**config.mk**
```make
export PLATFORM = ihp-sg13g2
export DESIGN_NAME = bus_timer
export DESIGN_NICKNAME = d
export VERILOG_FILES = /design/src/rtl/bus_timer.sv
export SDC_FILE = /design/constraint.sdc
export NUM_CORES = 1
export LEC_CHECK = 0
export ABC_AREA = 1
export ABC_CLOCK_PERIOD_IN_PS = 1400
export BUFFER_PORTS_ARGS = -buffer_cell sg13g2_buf_2
export CAP_MARGIN = 20
export CORE_ASPECT_RATIO = 1.1
export CORE_MARGIN = 25
export CORE_UTILIZATION = 50
export DETAILED_ROUTE_END_ITERATION = 16
export PLACE_DENSITY = 0.8
export SLEW_MARGIN = 20
export SYNTH_ARGS = -nofsm -noshare
export SYNTH_HDL_FRONTEND = slang
export SYNTH_SLANG_ARGS = --single-unit
```
**constraint.sdc**
```tcl
create_clock -name clk -period 1.4 [get_ports clk]
set_input_delay 0.14 -clock clk [delete_from_list [all_inputs] [get_ports clk]]
set_output_delay 0.14 -clock clk [all_outputs]
set_load 0.02 [all_outputs]
```
**src/rtl/bus_timer.sv**
```systemverilog
// Memory-mapped countdown timer with one-shot and auto-reload modes.
// Three registers (CTRL, PRESET, COUNT) sit on a two-bit word address; irq is the flag masked by im.
module bus_timer #(
    parameter logic [31:0] PRESET_INIT  = 32'h0000_0000,
    parameter logic [1:0]  DEFAULT_MODE = 2'b00
) (
    input  logic        clk,
    input  logic        reset,
    input  logic [1:0]  addr,
    input  logic        we,
    input  logic [31:0] wdata,
    output logic [31:0] rdata,
    output logic        irq
);

    typedef enum logic [1:0] {IDLE, LOAD, CNT, INT} state_t;

    state_t      state, state_nx;
    logic        en, en_nx;
    logic [1:0]  mode;
    logic        im;
    logic [31:0] preset;
    logic [31:0] count, count_nx;
    logic        irq_flag, flag_nx;
    logic        wr_ctrl, wr_preset, reload;

    assign wr_ctrl   = we && (addr == 2'd0);
    assign wr_preset = we && (addr == 2'd1);
    assign reload    = (mode == 2'b01);
    assign irq       = irq_flag & im;

    always_comb begin
        state_nx = state;
        count_nx = count;
        en_nx    = en;
        flag_nx  = irq_flag;
        case (state)
            IDLE: if (en) state_nx = LOAD;
            LOAD: begin
                count_nx = preset;
                flag_nx  = 1'b0;
                state_nx = CNT;
            end
            CNT: begin
                if (!en) begin
                    state_nx = IDLE;
                end else if (count == 32'd0) begin
                    state_nx = INT;
                end else if (count == 32'd1) begin
                    count_nx = 32'd0;
                    state_nx = INT;
                end else begin
                    count_nx = count - 32'd1;
                end
            end
            INT: begin
                flag_nx = 1'b1;
                if (reload) begin
                    state_nx = LOAD;
                end else begin
                    en_nx    = 1'b0;
                    state_nx = IDLE;
                end
            end
        endcase
        // A CTRL write overrides every FSM action in the same cycle, including the count update.
        if (wr_ctrl) begin
            state_nx = IDLE;
            count_nx = count;
            en_nx    = wdata[0];
            flag_nx  = 1'b0;
        end else if (wr_preset) begin
            flag_nx = 1'b0;
        end
    end

    always_ff @(posedge clk or negedge reset) begin
        if (!reset) begin
            state    <= IDLE;
            en       <= 1'b0;
            mode     <= DEFAULT_MODE;
            im       <= 1'b0;
            preset   <= PRESET_INIT;
            count    <= '0;
            irq_flag <= 1'b0;
        end else begin
            state    <= state_nx;
            en       <= en_nx;
            count    <= count_nx;
            irq_flag <= flag_nx;
            if (wr_ctrl) begin
                mode <= wdata[2:1];
                im   <= wdata[3];
            end
            if (wr_preset) preset <= wdata;
        end
    end

    always_comb begin
        rdata = '0;
        case (addr)
            2'd0: rdata = {28'b0, im, mode, en};
            2'd1: rdata = preset;
            2'd2: rdata = count;
            2'd3: rdata = '0;
        endcase
    end

endmodule

```
==> reports/summary.log, run 1 <==
qor: run_status.outcome finished, violations left
qor: run_status.violations fanout limit
qor: timing.worst-slew-pin-transition 0.248 ns
qor: yosys.share_of_yosys_cell_area_claimed_by_the_top_area_cell_type 0.460
qor: placed_design.portBuffers 69
qor: drt.wl 17,400 um
qor: yosys.ys_seq_elements 71
qor: timing.finalHoldWorstSlack 0.0187 ns
qor: clocking.clock_tree.htree_level_count 4
qor: floorplan.total_core_area 14,500 um2
qor: yosys.synth_area_per_cell 13.7 um2
qor: drt.route.antenna.remaining_nets 0
qor: drt.wl_per_cell 23.4 um
qor: floorplan.die_area 29,900 um2
qor: power_and_ir_drop.p_leak 0.372 uW
qor: floorplan.row_count 33
qor: timing.number_of_max_fanout_violations_in_the_final_report 1
qor: floorplan.die_w 167 um
qor: clocking.cts.reportedPaths.clkPinSlew 0.03 ns
qor: global_routing.grt_usage 0.0786
qor: timing.timing.final.setup_violations 0
qor: global_routing.grt_first_pass_wirelength 26,900 um
qor: setup_path.critPathLaunchType flip-flop
qor: global_routing.antenna_found_initial 0
qor: placed_design.placed_insts 671
qor: setup_path.worst_ep_required_time 1.62 ns
qor: yosys.yosys_warnings 1
qor: timing.grt_setup_unrepaired yes
qor: clocking.numClockSinks 71
qor: yosys.syn_nets 587
qor: worst_hold_path.timing.hold.worst.class primary input to flip-flop
qor: placed_design.placement.cell_area 8510 um2
qor: timing.clock_skew 0.00812 ns
qor: yosys.synthMostInstantiatedCell sg13g2_nand2_1
qor: placed_design.place_hpwl 13,000 um
qor: setup_path.crit_arrival 1.62 ns
qor: setup_path.setup.worst_path.end_class flip-flop
qor: timing.maxSlewHeadroom 0.901
qor: worst_hold_path.holdPathStages 3
qor: yosys.syn_area 7560 um2
qor: drt.initialDrtViolationCount 333
qor: global_routing.vias_in_the_first_global_route 4,241
qor: placed_design.placement.setup.worst_slack -0.0148 ns
qor: clocking.tritoncts done
qor: timing.finalMaxSlewViolations 0
qor: cells_and_area.final_cells 745
qor: global_routing.globalRouteOverflowTotal 0
qor: floorplan.fp.dieH 179 um
qor: yosys.instance_count_of_the_mapped_netlist 550
qor: setup_path.criticalPathCategory flip-flop to flip-flop
qor: yosys.ys_seq_area_frac 0.460
qor: drt.detailedRoute.firstPassIterationCount 5
qor: yosys.synthTopCellsByArea sg13g2_dfrbpq_1 (46%), sg13g2_nand2_1 (13%), sg13g2_o21ai_1 (9.5%)
qor: cells_and_area.diodes 0
qor: power_and_ir_drop.power-per-cell-area 841 nW/um2
qor: yosys.netlist.top_cell.by_area sg13g2_dfrbpq_1
qor: yosys.synth.distinct_cells 25
qor: setup_path.timing.critical_path.fanout_max 7
qor: drt.detail_route.vias_per_cell 5.86
qor: yosys.synth.cells.most_frequent sg13g2_nand2_1 (134), sg13g2_o21ai_1 (79), sg13g2_dfrbpq_1 (71)
qor: global_routing.grt_start_max_net_pins 17
qor: cells_and_area.final_nets 775
qor: drt.drcViolationCount 0
qor: floorplan.io_pins 70
qor: timing.post-route-min-period 1.40 ns
qor: clocking.cts_made_buffers 17
qor: clocking.cts.path.max_buffers 2
qor: power_and_ir_drop.vdd_ir_drop_max 23.6 mV
qor: floorplan.initial_utilization 0.520
qor: flow_run.drv.max_cap_violation_count 0
qor: yosys.synth_ff_type sg13g2_dfrbpq_1
qor: clocking.worst_skew_pair.late_latency 0.35 ns
qor: clocking.clk_root_buffer_cell sg13g2_buf_4
qor: drt.routed-via-count 4,368
qor: cells_and_area.areaGrowthSynthToFinish 28.4%
qor: floorplan.taps 0
qor: cells_and_area.post_route_cells_drive_above_1_share 0.185
qor: timing.postLayoutSetupSlackWorst 0.00160 ns
qor: timing.setup_total_negative_slack 0 ns
qor: timing.fin_crit_sh 0.999
qor: placed_design.place.gp.congestion 0.503
qor: setup_path.r2r.worst_path.cells 12
qor: timing.fmaxAchievable 715 MHz
qor: cells_and_area.fin_area 9710 um2
qor: timing.finalHoldViolCount 0
-- worst paths after layout --
check	from	endpoint	slack, ns
worst max-delay path	count[4]	count[20]	0.002
worst min-delay path	addr[1]	irq_flag	0.02
worst min register to register	count[31]	count[31]	0.29
worst max register to register	count[4]	count[20]	0.002
max in group asynchronous	reset	preset[15]	0.85
min in group asynchronous	reset	count[22]	0.06
-- critical path, cell delays in order, from the launching register on --
cell and delay (ns):
sg13g2_dfrbpq_2 0.19, sg13g2_nor2_2 0.06, sg13g2_nand3_1 0.12, sg13g2_nor3_2 0.19, sg13g2_nand4_1 0.18, sg13g2_nand2_1 0.08, sg13g2_nand2_2 0.06, sg13g2_nand2_2 0.05
sg13g2_buf_8 0.09, sg13g2_inv_8 0.03, sg13g2_buf_2 0.09, sg13g2_nand2_1 0.06, sg13g2_nand2_1 0.06
-- final cells by class --
class | count | area (um2)
sequential | 71 | 3490
clock inverter | 9 | 49.0
clock buffer | 17 | 392
inverter | 67 | 379
fill | 717 | 4840
timing repair buffer | 195 | 1980
multi-input combinational | 386 | 3430
-- cell families (layout without fill, tap and decap cells) --
logic type	Yosys count	count (layout)	synth area share
and+or+nand+nor	241	241	0.245
AOI/OAI and AO/OA	122	122	0.149
buffers and inverters	93	288	0.0931
DFF	71	71	0.460
muxes	18	18	0.0432
xor gates and xnor gates	5	5	0.00960
-- metrics by stage --
stage | util | total power [uW]
2_1_floorplan | - | 5720
3_3_place_gp | 0.585 | 6290
3_5_place_dp | 0.585 | 6400
4_1_cts | 0.655 | 7960
5_1_grt | 0.667 | 8640
6_report | 0.667 | 8160
-- cell usage in the layout (no fill, tap or decap), drive strengths merged --
| cell type | Yosys | final |
|---|---|---|
| nand2 | 138 | 138 |
| nand2b | 5 | 5 |
| mux2 | 18 | 18 |
| nor2b | 4 | 4 |
| o21ai | 79 | 79 |
| a21oi | 36 | 36 |
| nand3 | 23 | 23 |
| and2 | 1 | 1 |
| dlygate4sd3 | 0 | 33 |
| nand4 | 3 | 3 |
| xnor2 | 5 | 5 |
| dfrbpq | 71 | 71 |
| nor3 | 5 | 5 |
| inv | 67 | 76 |
| a221oi | 1 | 1 |
| a21o | 2 | 2 |
| a22oi | 4 | 4 |
| nor2 | 62 | 62 |
| buf | 26 | 179 |
-- flip-flops by register name, summed over array words and instances (netlist names) --
signal	flops
irq_flag	1
en	1
state	2
preset	32
mode	2
im	1
count	32
-- repair_timing --
action                     4_1_cts  5_1_grt
setup endpoints to repair       18       31
hold buffers                    33        0
resized for setup                6       21
hold endpoints to repair        37        0
setup buffers                    3       14
cloned                           0        0
pin swaps                        5        9
-- power by group --
part / internal, uW / switching (uW)
clock network: 882 / 586
logic: 1120 / 1590
registers: 3640 / 339
total: 5650 / 2520
-- per-layer routing --
layer | part of all wire | global-route usage | wire length (um)
Metal2 | 0.55 | 0.217 | 9630
Metal3 | 0.39 | 0.109 | 6780
Metal4 | 0.058 | 0.00245 | 1000
Metal5 | 0.00092 | 0 | 16
Note: power is estimated with default switching activity, not from simulation.
==> run 2, diff against run 1 <==
Settings changed: CORE_UTILIZATION 50 to 32, PLACE_DENSITY 0.8 to 0.56, SKIP_LAST_GASP set to 1.
==> reports/summary.log, run 2 (synthesis gave the netlist of run 1 again) <==
qor: run_status.violations fanout limit [unchanged]
qor: placed_design.portBuffers 69 [unchanged]
qor: timing.finalHoldViolCount 0 [unchanged]
qor: timing.clock_skew 0.00541 ns [was 0.00812 ns]
qor: floorplan.total_core_area 23,200 um2 [was 14,500 um2]
qor: global_routing.grt_first_pass_wirelength 27,200 um [was 26,900 um]
qor: floorplan.die_w 197 um [was 167 um]
qor: timing.post-route-min-period 1.31 ns [was 1.40 ns]
qor: global_routing.globalRouteOverflowTotal 0 [unchanged]
qor: power_and_ir_drop.vdd_ir_drop_max 22.5 mV [was 23.6 mV]
qor: cells_and_area.areaGrowthSynthToFinish 28.3% [was 28.4%]
qor: floorplan.io_pins 70 [unchanged]
qor: floorplan.row_count 42 [was 33]
qor: setup_path.setup.worst_path.end_class flip-flop [unchanged]
qor: drt.routed-via-count 3,972 [was 4,368]
qor: global_routing.grt_usage 0.0580 [was 0.0786]
qor: timing.fin_crit_sh 0.937 [was 0.999]
qor: clocking.clk_root_buffer_cell sg13g2_buf_8 [was sg13g2_buf_4]
qor: timing.fmaxAchievable 762 MHz [was 715 MHz]
qor: clocking.clock_tree.htree_level_count 4 [unchanged]
qor: setup_path.critical_path.top_delay_family simple AND/OR/NAND/NOR gates [unchanged]
qor: clocking.numClockSinks 71 [unchanged]
qor: setup_path.crit_arrival 1.48 ns [was 1.62 ns]
qor: setup_path.critPathCapture count[16] [was count[20]]
qor: drt.detail_route.vias_per_cell 5.49 [was 5.86]
qor: worst_hold_path.timing.hold.worst.class primary input to flip-flop [unchanged]
qor: cells_and_area.layout_common_cells sg13g2_nand2_1 (133), sg13g2_buf_2 (83), sg13g2_o21ai_1 (79), sg13g2_inv_1 (73), sg13g2_buf_1 (70) [was sg13g2_nand2_1 (132), sg13g2_buf_2 (86), sg13g2_o21ai_1 (79), sg13g2_inv_1 (74), sg13g2_dfrbpq_1 (67)]
qor: drt.wl 17,500 um [was 17,400 um]
qor: cells_and_area.post_route_cells_drive_above_1_share 0.188 [was 0.185]
qor: floorplan.initial_utilization 0.326 [was 0.520]
qor: setup_path.worst_path_largest_cell_delay 0.18 ns [was 0.19 ns]
qor: setup_path.crit_cells 11 [was 12]
qor: power_and_ir_drop.power-per-cell-area 939 nW/um2 [was 841 nW/um2]
qor: cells_and_area.diodes 0 [unchanged]
qor: cells_and_area.final_common_cell sg13g2_nand2_1 [unchanged]
qor: clocking.cts.path.max_buffers 2 [unchanged]
qor: drt.drcViolationCount 0 [unchanged]
qor: setup_path.crit-reg2reg-launch count[4] [unchanged]
qor: clocking.cts_made_buffers 17 [unchanged]
qor: flow_run.drv.max_cap_violation_count 0 [unchanged]
qor: power_and_ir_drop.p_leak 0.890 uW [was 0.372 uW]
qor: setup_path.critPathLaunchType flip-flop [unchanged]
qor: setup_path.worst_setup_path_startpoint count[4] [unchanged]
qor: timing.postLayoutSetupSlackWorst 0.0882 ns [was 0.00160 ns]
qor: global_routing.grt_start_max_net_pins 17 [unchanged]
qor: setup_path.crit_chain nor2_2, nand3_1, nor3_2, nand4_1, nand2_1, nand2_2, nand2_2, buf_4, buf_4, nand2_1, o21ai_1 [was nor2_2, nand3_1, nor3_2, nand4_1, nand2_1, nand2_2, nand2_2, buf_8, inv_8, buf_2, nand2_1, nand2_1]
qor: timing.finalMaxSlewViolations 0 [unchanged]
qor: drt.initialDrtViolationCount 207 [was 333]
qor: timing.number_of_max_fanout_violations_in_the_final_report 1 [unchanged]
qor: clocking.worst_skew_pair.late_latency 0.30 ns [was 0.35 ns]
qor: clocking.tritoncts done [unchanged]
qor: placed_design.place.gp.congestion 0.507 [was 0.503]
qor: floorplan.fp.dieH 211 um [was 179 um]
qor: cells_and_area.final_nets 753 [was 775]
qor: global_routing.vias_in_the_first_global_route 4,152 [was 4,241]
qor: timing.finalHoldWorstSlack 0.0208 ns [was 0.0187 ns]
qor: setup_path.worstReg2RegEnd count[16] [was count[20]]
qor: drt.wl_per_cell 24.2 um [was 23.4 um]
qor: run_status.outcome finished, violations left [unchanged]
qor: setup_path.critical-path-slowest-cell sg13g2_dfrbpq_1 [was sg13g2_dfrbpq_2]
qor: setup_path.worst_ep_required_time 1.57 ns [was 1.62 ns]
qor: cells_and_area.reg_top3 count: 32 flops, preset: 32 flops [unchanged]
qor: drt.route.antenna.remaining_nets 0 [unchanged]
qor: timing.worst-slew-pin-transition 0.268 ns [was 0.248 ns]
qor: setup_path.r2r_setup_slack 0.09 ns [was 0.002 ns]
qor: setup_path.criticalPathCategory flip-flop to flip-flop [unchanged]
qor: floorplan.die_area 41,500 um2 [was 29,900 um2]
qor: global_routing.antenna_found_initial 0 [unchanged]
qor: placed_design.place_hpwl 13,700 um [was 13,000 um]
qor: placed_design.placement.setup.worst_slack -0.0292 ns [was -0.0148 ns]
qor: timing.grt_setup_unrepaired yes [unchanged]
qor: setup_path.timing.critical_path.fanout_max 7 [unchanged]
qor: drt.detailedRoute.firstPassIterationCount 4 [was 5]
qor: floorplan.taps 0 [unchanged]
qor: clocking.cts.reportedPaths.clkPinSlew 0.03 ns [about the same]
qor: timing.maxSlewHeadroom 0.893 [was 0.901]
qor: timing.timing.final.setup_violations 0 [unchanged]
qor: setup_path.r2r.worst_path.cells 11 [was 12]
qor: setup_path.critPathBufInv 2 [was 3]
[run 2: area by class of cell]
cell class	instances	area, um2
clock buffer	17	749
clock inverter	9	49.0
fill	1505	13500
inverter	67	381
multi-input combinational	386	3430
sequential	71	3490
timing repair buffer	173	1610
[run 2: power by group]
group | internal [uW] | switching (uW) | total, uW
clock network | 1730 | 731 | 2460
registers | 3640 | 295 | 3940
logic | 1140 | 1570 | 2710
[run 2: worst register-to-register path: cells and delay by family, from the launching register on]
kind / cells / stage delay, ns
flops: 1 / 0.18
simple gates: 8 / 0.74
buf+inv: 2 / 0.22
compound gates: 1 / 0.04
[run 2: how the worst min path moves through the flow]
| stage | startpoint | to | cells past startpoint |
|---|---|---|---|
| after floorplan | we | irq_flag | 1 |
| after global placement | count[31] | count[31] | 2 |
| after detailed placement | count[31] | count[31] | 2 |
| after CTS | wdata[5] | preset[5] | 3 |
| after global routing | wdata[29] | preset[29] | 2 |
| final | wdata[5] | preset[5] | 3 |
[run 2: what timing repair did]
action / CTS / global route
endpoints found under the hold margin: 4 / 4
setup endpoints to repair: 5 / 30
setup buffers: 1 / 9
resized for setup: 1 / 28
pin swaps: 1 / 9
hold buffers: 4 / 4
[run 2: through the flow]
step	std cells	cell area, um2	power, uW	util	setup TNS, ns
2_1_floorplan	550	7560	5720	-	0
3_3_place_gp	680	8570	6390	0.370	0
3_5_place_dp	680	8570	6450	0.370	-0.0923
4_1_cts	711	9450	8950	0.408	0
5_1_grt	723	9700	9650	0.419	-0.0324
6_report	723	9700	9110	0.419	0
[run 2: per-layer routing]
| layer | wire length (um) | track usage | vias to the layer above |
|---|---|---|---|
| Metal1 | - | - | 2165 |
| Metal2 | 9880 | 0.149 | 1767 |
| Metal3 | 7390 | 0.0895 | 40 |
| Metal4 | 229 | 0 | 0 |
| Metal5 | 0 | 0 | - |
==> run 3, diff against run 2 <==
Settings changed: RECOVER_POWER set to 100.
==> reports/summary.log, run 3 (synthesis gave the netlist of run 1 again) <==
qor: floorplan.initial_utilization 0.326 [unchanged]
qor: global_routing.grt_first_pass_wirelength 27,200 um [unchanged]
qor: clocking.clk_root_buffer_cell sg13g2_buf_8 [unchanged]
qor: timing.post-route-min-period 1.32 ns [was 1.31 ns]
qor: setup_path.setup.worst_path.end_class flip-flop [unchanged]
qor: placed_design.placement.cell_area 8570 um2 [unchanged]
qor: flow_run.drv.max_cap_violation_count 0 [unchanged]
qor: drt.drcViolationCount 0 [unchanged]
qor: power_and_ir_drop.post-layout-total-power 9090 uW [was 9110 uW]
qor: cells_and_area.reg_top3 count: 32 flops, preset: 32 flops [unchanged]
qor: setup_path.worst_ep_required_time 1.57 ns [about the same]
qor: drt.initialDrtViolationCount 196 [was 207]
qor: clocking.numClockSinks 71 [unchanged]
qor: global_routing.globalRouteOverflowTotal 0 [unchanged]
qor: timing.number_of_max_fanout_violations_in_the_final_report 1 [unchanged]
qor: cells_and_area.final_common_cell sg13g2_nand2_1 [unchanged]
qor: setup_path.worst_path_largest_cell_delay 0.18 ns [about the same]
qor: cells_and_area.fin_area 9650 um2 [was 9700 um2]
qor: global_routing.antenna_found_initial 0 [unchanged]
qor: setup_path.crit_arrival 1.49 ns [was 1.48 ns]
qor: setup_path.criticalPathCategory flip-flop to flip-flop [unchanged]
qor: floorplan.die_w 197 um [unchanged]
qor: clocking.worst_skew_pair.late_latency 0.30 ns [about the same]
qor: cells_and_area.final_core_utilization 0.417 [was 0.419]
qor: cells_and_area.post_route_cells_drive_above_1_share 0.155 [was 0.188]
qor: timing.finalMaxSlewViolations 0 [unchanged]
qor: timing.maxSlewHeadroom 0.891 [was 0.893]
qor: drt.detail_route.vias_per_cell 5.45 [was 5.49]
qor: timing.timing.final.setup_violations 0 [unchanged]
qor: clocking.tritoncts done [unchanged]
qor: drt.wl 17,500 um [about the same]
qor: timing.grt_setup_unrepaired yes [unchanged]
qor: power_and_ir_drop.clkPwrFrac 0.271 [was 0.270]
qor: floorplan.total_core_area 23,200 um2 [unchanged]
qor: drt.routed-via-count 3,943 [was 3,972]
qor: timing.finalHoldWorstSlack 0.0208 ns [about the same]
qor: placed_design.place.gp.congestion 0.507 [unchanged]
qor: setup_path.critical-path-slowest-cell sg13g2_dfrbpq_1 [unchanged]
qor: power_and_ir_drop.psw 2590 uW [about the same]
qor: drt.wl_per_cell 24.2 um [about the same]
qor: run_status.outcome finished, violations left [unchanged]
qor: global_routing.grt_start_max_net_pins 17 [unchanged]
qor: cells_and_area.diodes 0 [unchanged]
qor: placed_design.place_hpwl 13,700 um [unchanged]
qor: timing.worst-slew-pin-transition 0.274 ns [was 0.268 ns]
qor: clocking.clock_tree.htree_level_count 4 [unchanged]
qor: clocking.cts_made_buffers 17 [unchanged]
qor: floorplan.io_pins 70 [unchanged]
qor: timing.clock_skew 0.00529 ns [was 0.00541 ns]
qor: worst_hold_path.timing.hold.worst.class primary input to flip-flop [unchanged]
qor: cells_and_area.final_nets 753 [unchanged]
qor: floorplan.fp.dieH 211 um [unchanged]
qor: placed_design.portBuffers 69 [unchanged]
qor: setup_path.critical_path.top_delay_family simple AND/OR/NAND/NOR gates [unchanged]
qor: timing.finalHoldViolCount 0 [unchanged]
qor: setup_path.critPathBufInv 2 [unchanged]
qor: drt.route.antenna.remaining_nets 0 [unchanged]
qor: power_and_ir_drop.power.switching_fraction 0.285 [about the same]
qor: cells_and_area.areaGrowthSynthToFinish 27.6% [was 28.3%]
qor: cells_and_area.layout_common_cells sg13g2_nand2_1 (133), sg13g2_buf_1 (94), sg13g2_o21ai_1 (79), sg13g2_inv_1 (73), sg13g2_dfrbpq_1 (67) [was sg13g2_nand2_1 (133), sg13g2_buf_2 (83), sg13g2_o21ai_1 (79), sg13g2_inv_1 (73), sg13g2_buf_1 (70)]
qor: run_status.violations fanout limit [unchanged]
qor: clocking.cts.path.max_buffers 2 [unchanged]
qor: power_and_ir_drop.p_leak 0.892 uW [was 0.890 uW]
qor: power_and_ir_drop.power-per-cell-area 942 nW/um2 [was 939 nW/um2]
qor: drt.detailedRoute.firstPassIterationCount 4 [unchanged]
qor: power_and_ir_drop.vdd_ir_drop_max 20.0 mV [was 22.5 mV]
qor: placed_design.placed_insts 680 [unchanged]
qor: timing.fin_crit_sh 0.943 [was 0.937]
qor: power_and_ir_drop.p_comb_frac 0.296 [was 0.297]
qor: power_and_ir_drop.seqPwrFrac 0.434 [was 0.432]
qor: floorplan.die_area 41,500 um2 [unchanged]
qor: setup_path.critPathLaunchType flip-flop [unchanged]
qor: cells_and_area.final_cells 723 [unchanged]
qor: global_routing.vias_in_the_first_global_route 4,152 [unchanged]
qor: setup_path.crit_chain nor2_2, nand3_1, nor3_2, nand4_1, nand2_1, nand2_2, nand2_2, buf_4, buf_4, nand2_1, o21ai_1 [unchanged]
qor: power_and_ir_drop.internal_power 6500 uW [was 6520 uW]
qor: global_routing.grt_usage 0.0580 [unchanged]
qor: floorplan.row_count 42 [unchanged]
qor: clocking.cts.reportedPaths.clkPinSlew 0.03 ns [about the same]
qor: setup_path.timing.critical_path.fanout_max 7 [unchanged]
qor: timing.fmaxAchievable 758 MHz [was 762 MHz]
qor: floorplan.taps 0 [unchanged]
-- run 3: final cells by class --
cell class                 count  area, um2
clock buffer                  17        749
clock inverter                 9       49.0
fill                        1510      13500
inverter                      67        381
multi-input combinational    386       3430
sequential                    71       3490
timing repair buffer         173       1560
-- run 3: what timing repair did --
action,4_1_cts,5_1_grt
hold endpoints to repair,4,4
gates resized for setup,1,28
hold buffers,4,4
pin swaps,1,9
endpoints found under the setup margin,5,30
setup buffers,1,9
-- run 3: per-stage QoR --
| stage | setup slack (ns) | TNS [ns] |
|---|---|---|
| after floorplan | 0.0475 | 0 |
| after CTS | 0.00463 | 0 |
| final | 0.0803 | 0 |
| after global routing | -0.0173 | -0.0324 |
| after global placement | 0.0461 | 0 |
| after detailed placement | -0.0292 | -0.0923 |
-- run 3: metal layers --
| layer | global-route usage | routed length, um | up-vias |
|---|---|---|---|
| Metal5 | 0 | 0 | - |
| Metal4 | 0 | 161 | 0 |
| Metal3 | 0.0895 | 7350 | 37 |
| Metal2 | 0.149 | 9980 | 1742 |
| Metal1 | - | - | 2164 |
-- run 3: tightest hold or removal path: stages --
cell and delay (ns):
sg13g2_buf_2 0.05, sg13g2_nor2_1 0.03, sg13g2_a21oi_1 0.04
-- run 3: power by group through the flow --
stage	clock [uW]	combinational [uW]	sequential [uW]
floorplan	0	1820	3900
CTS	2500	2550	3910
global placement	0	2480	3910
detailed placement	0	2510	3930
finish	2460	2690	3940
global route	2590	3040	4000
-- run 3: path summary, 6_finish.rpt --
kind	depth (start not counted)	startpoint	slack, ns	to
setup / recovery	11	count[4]	0.08	count[16]
hold / removal	3	wdata[5]	0.02	preset[5]
setup reg to reg	11	count[4]	0.08	count[16]
hold reg to reg	2	count[31]	0.29	count[31]
max in group asynchronous	3	reset	0.64	count[20]
min in group asynchronous	1	reset	0.14	mode[0]
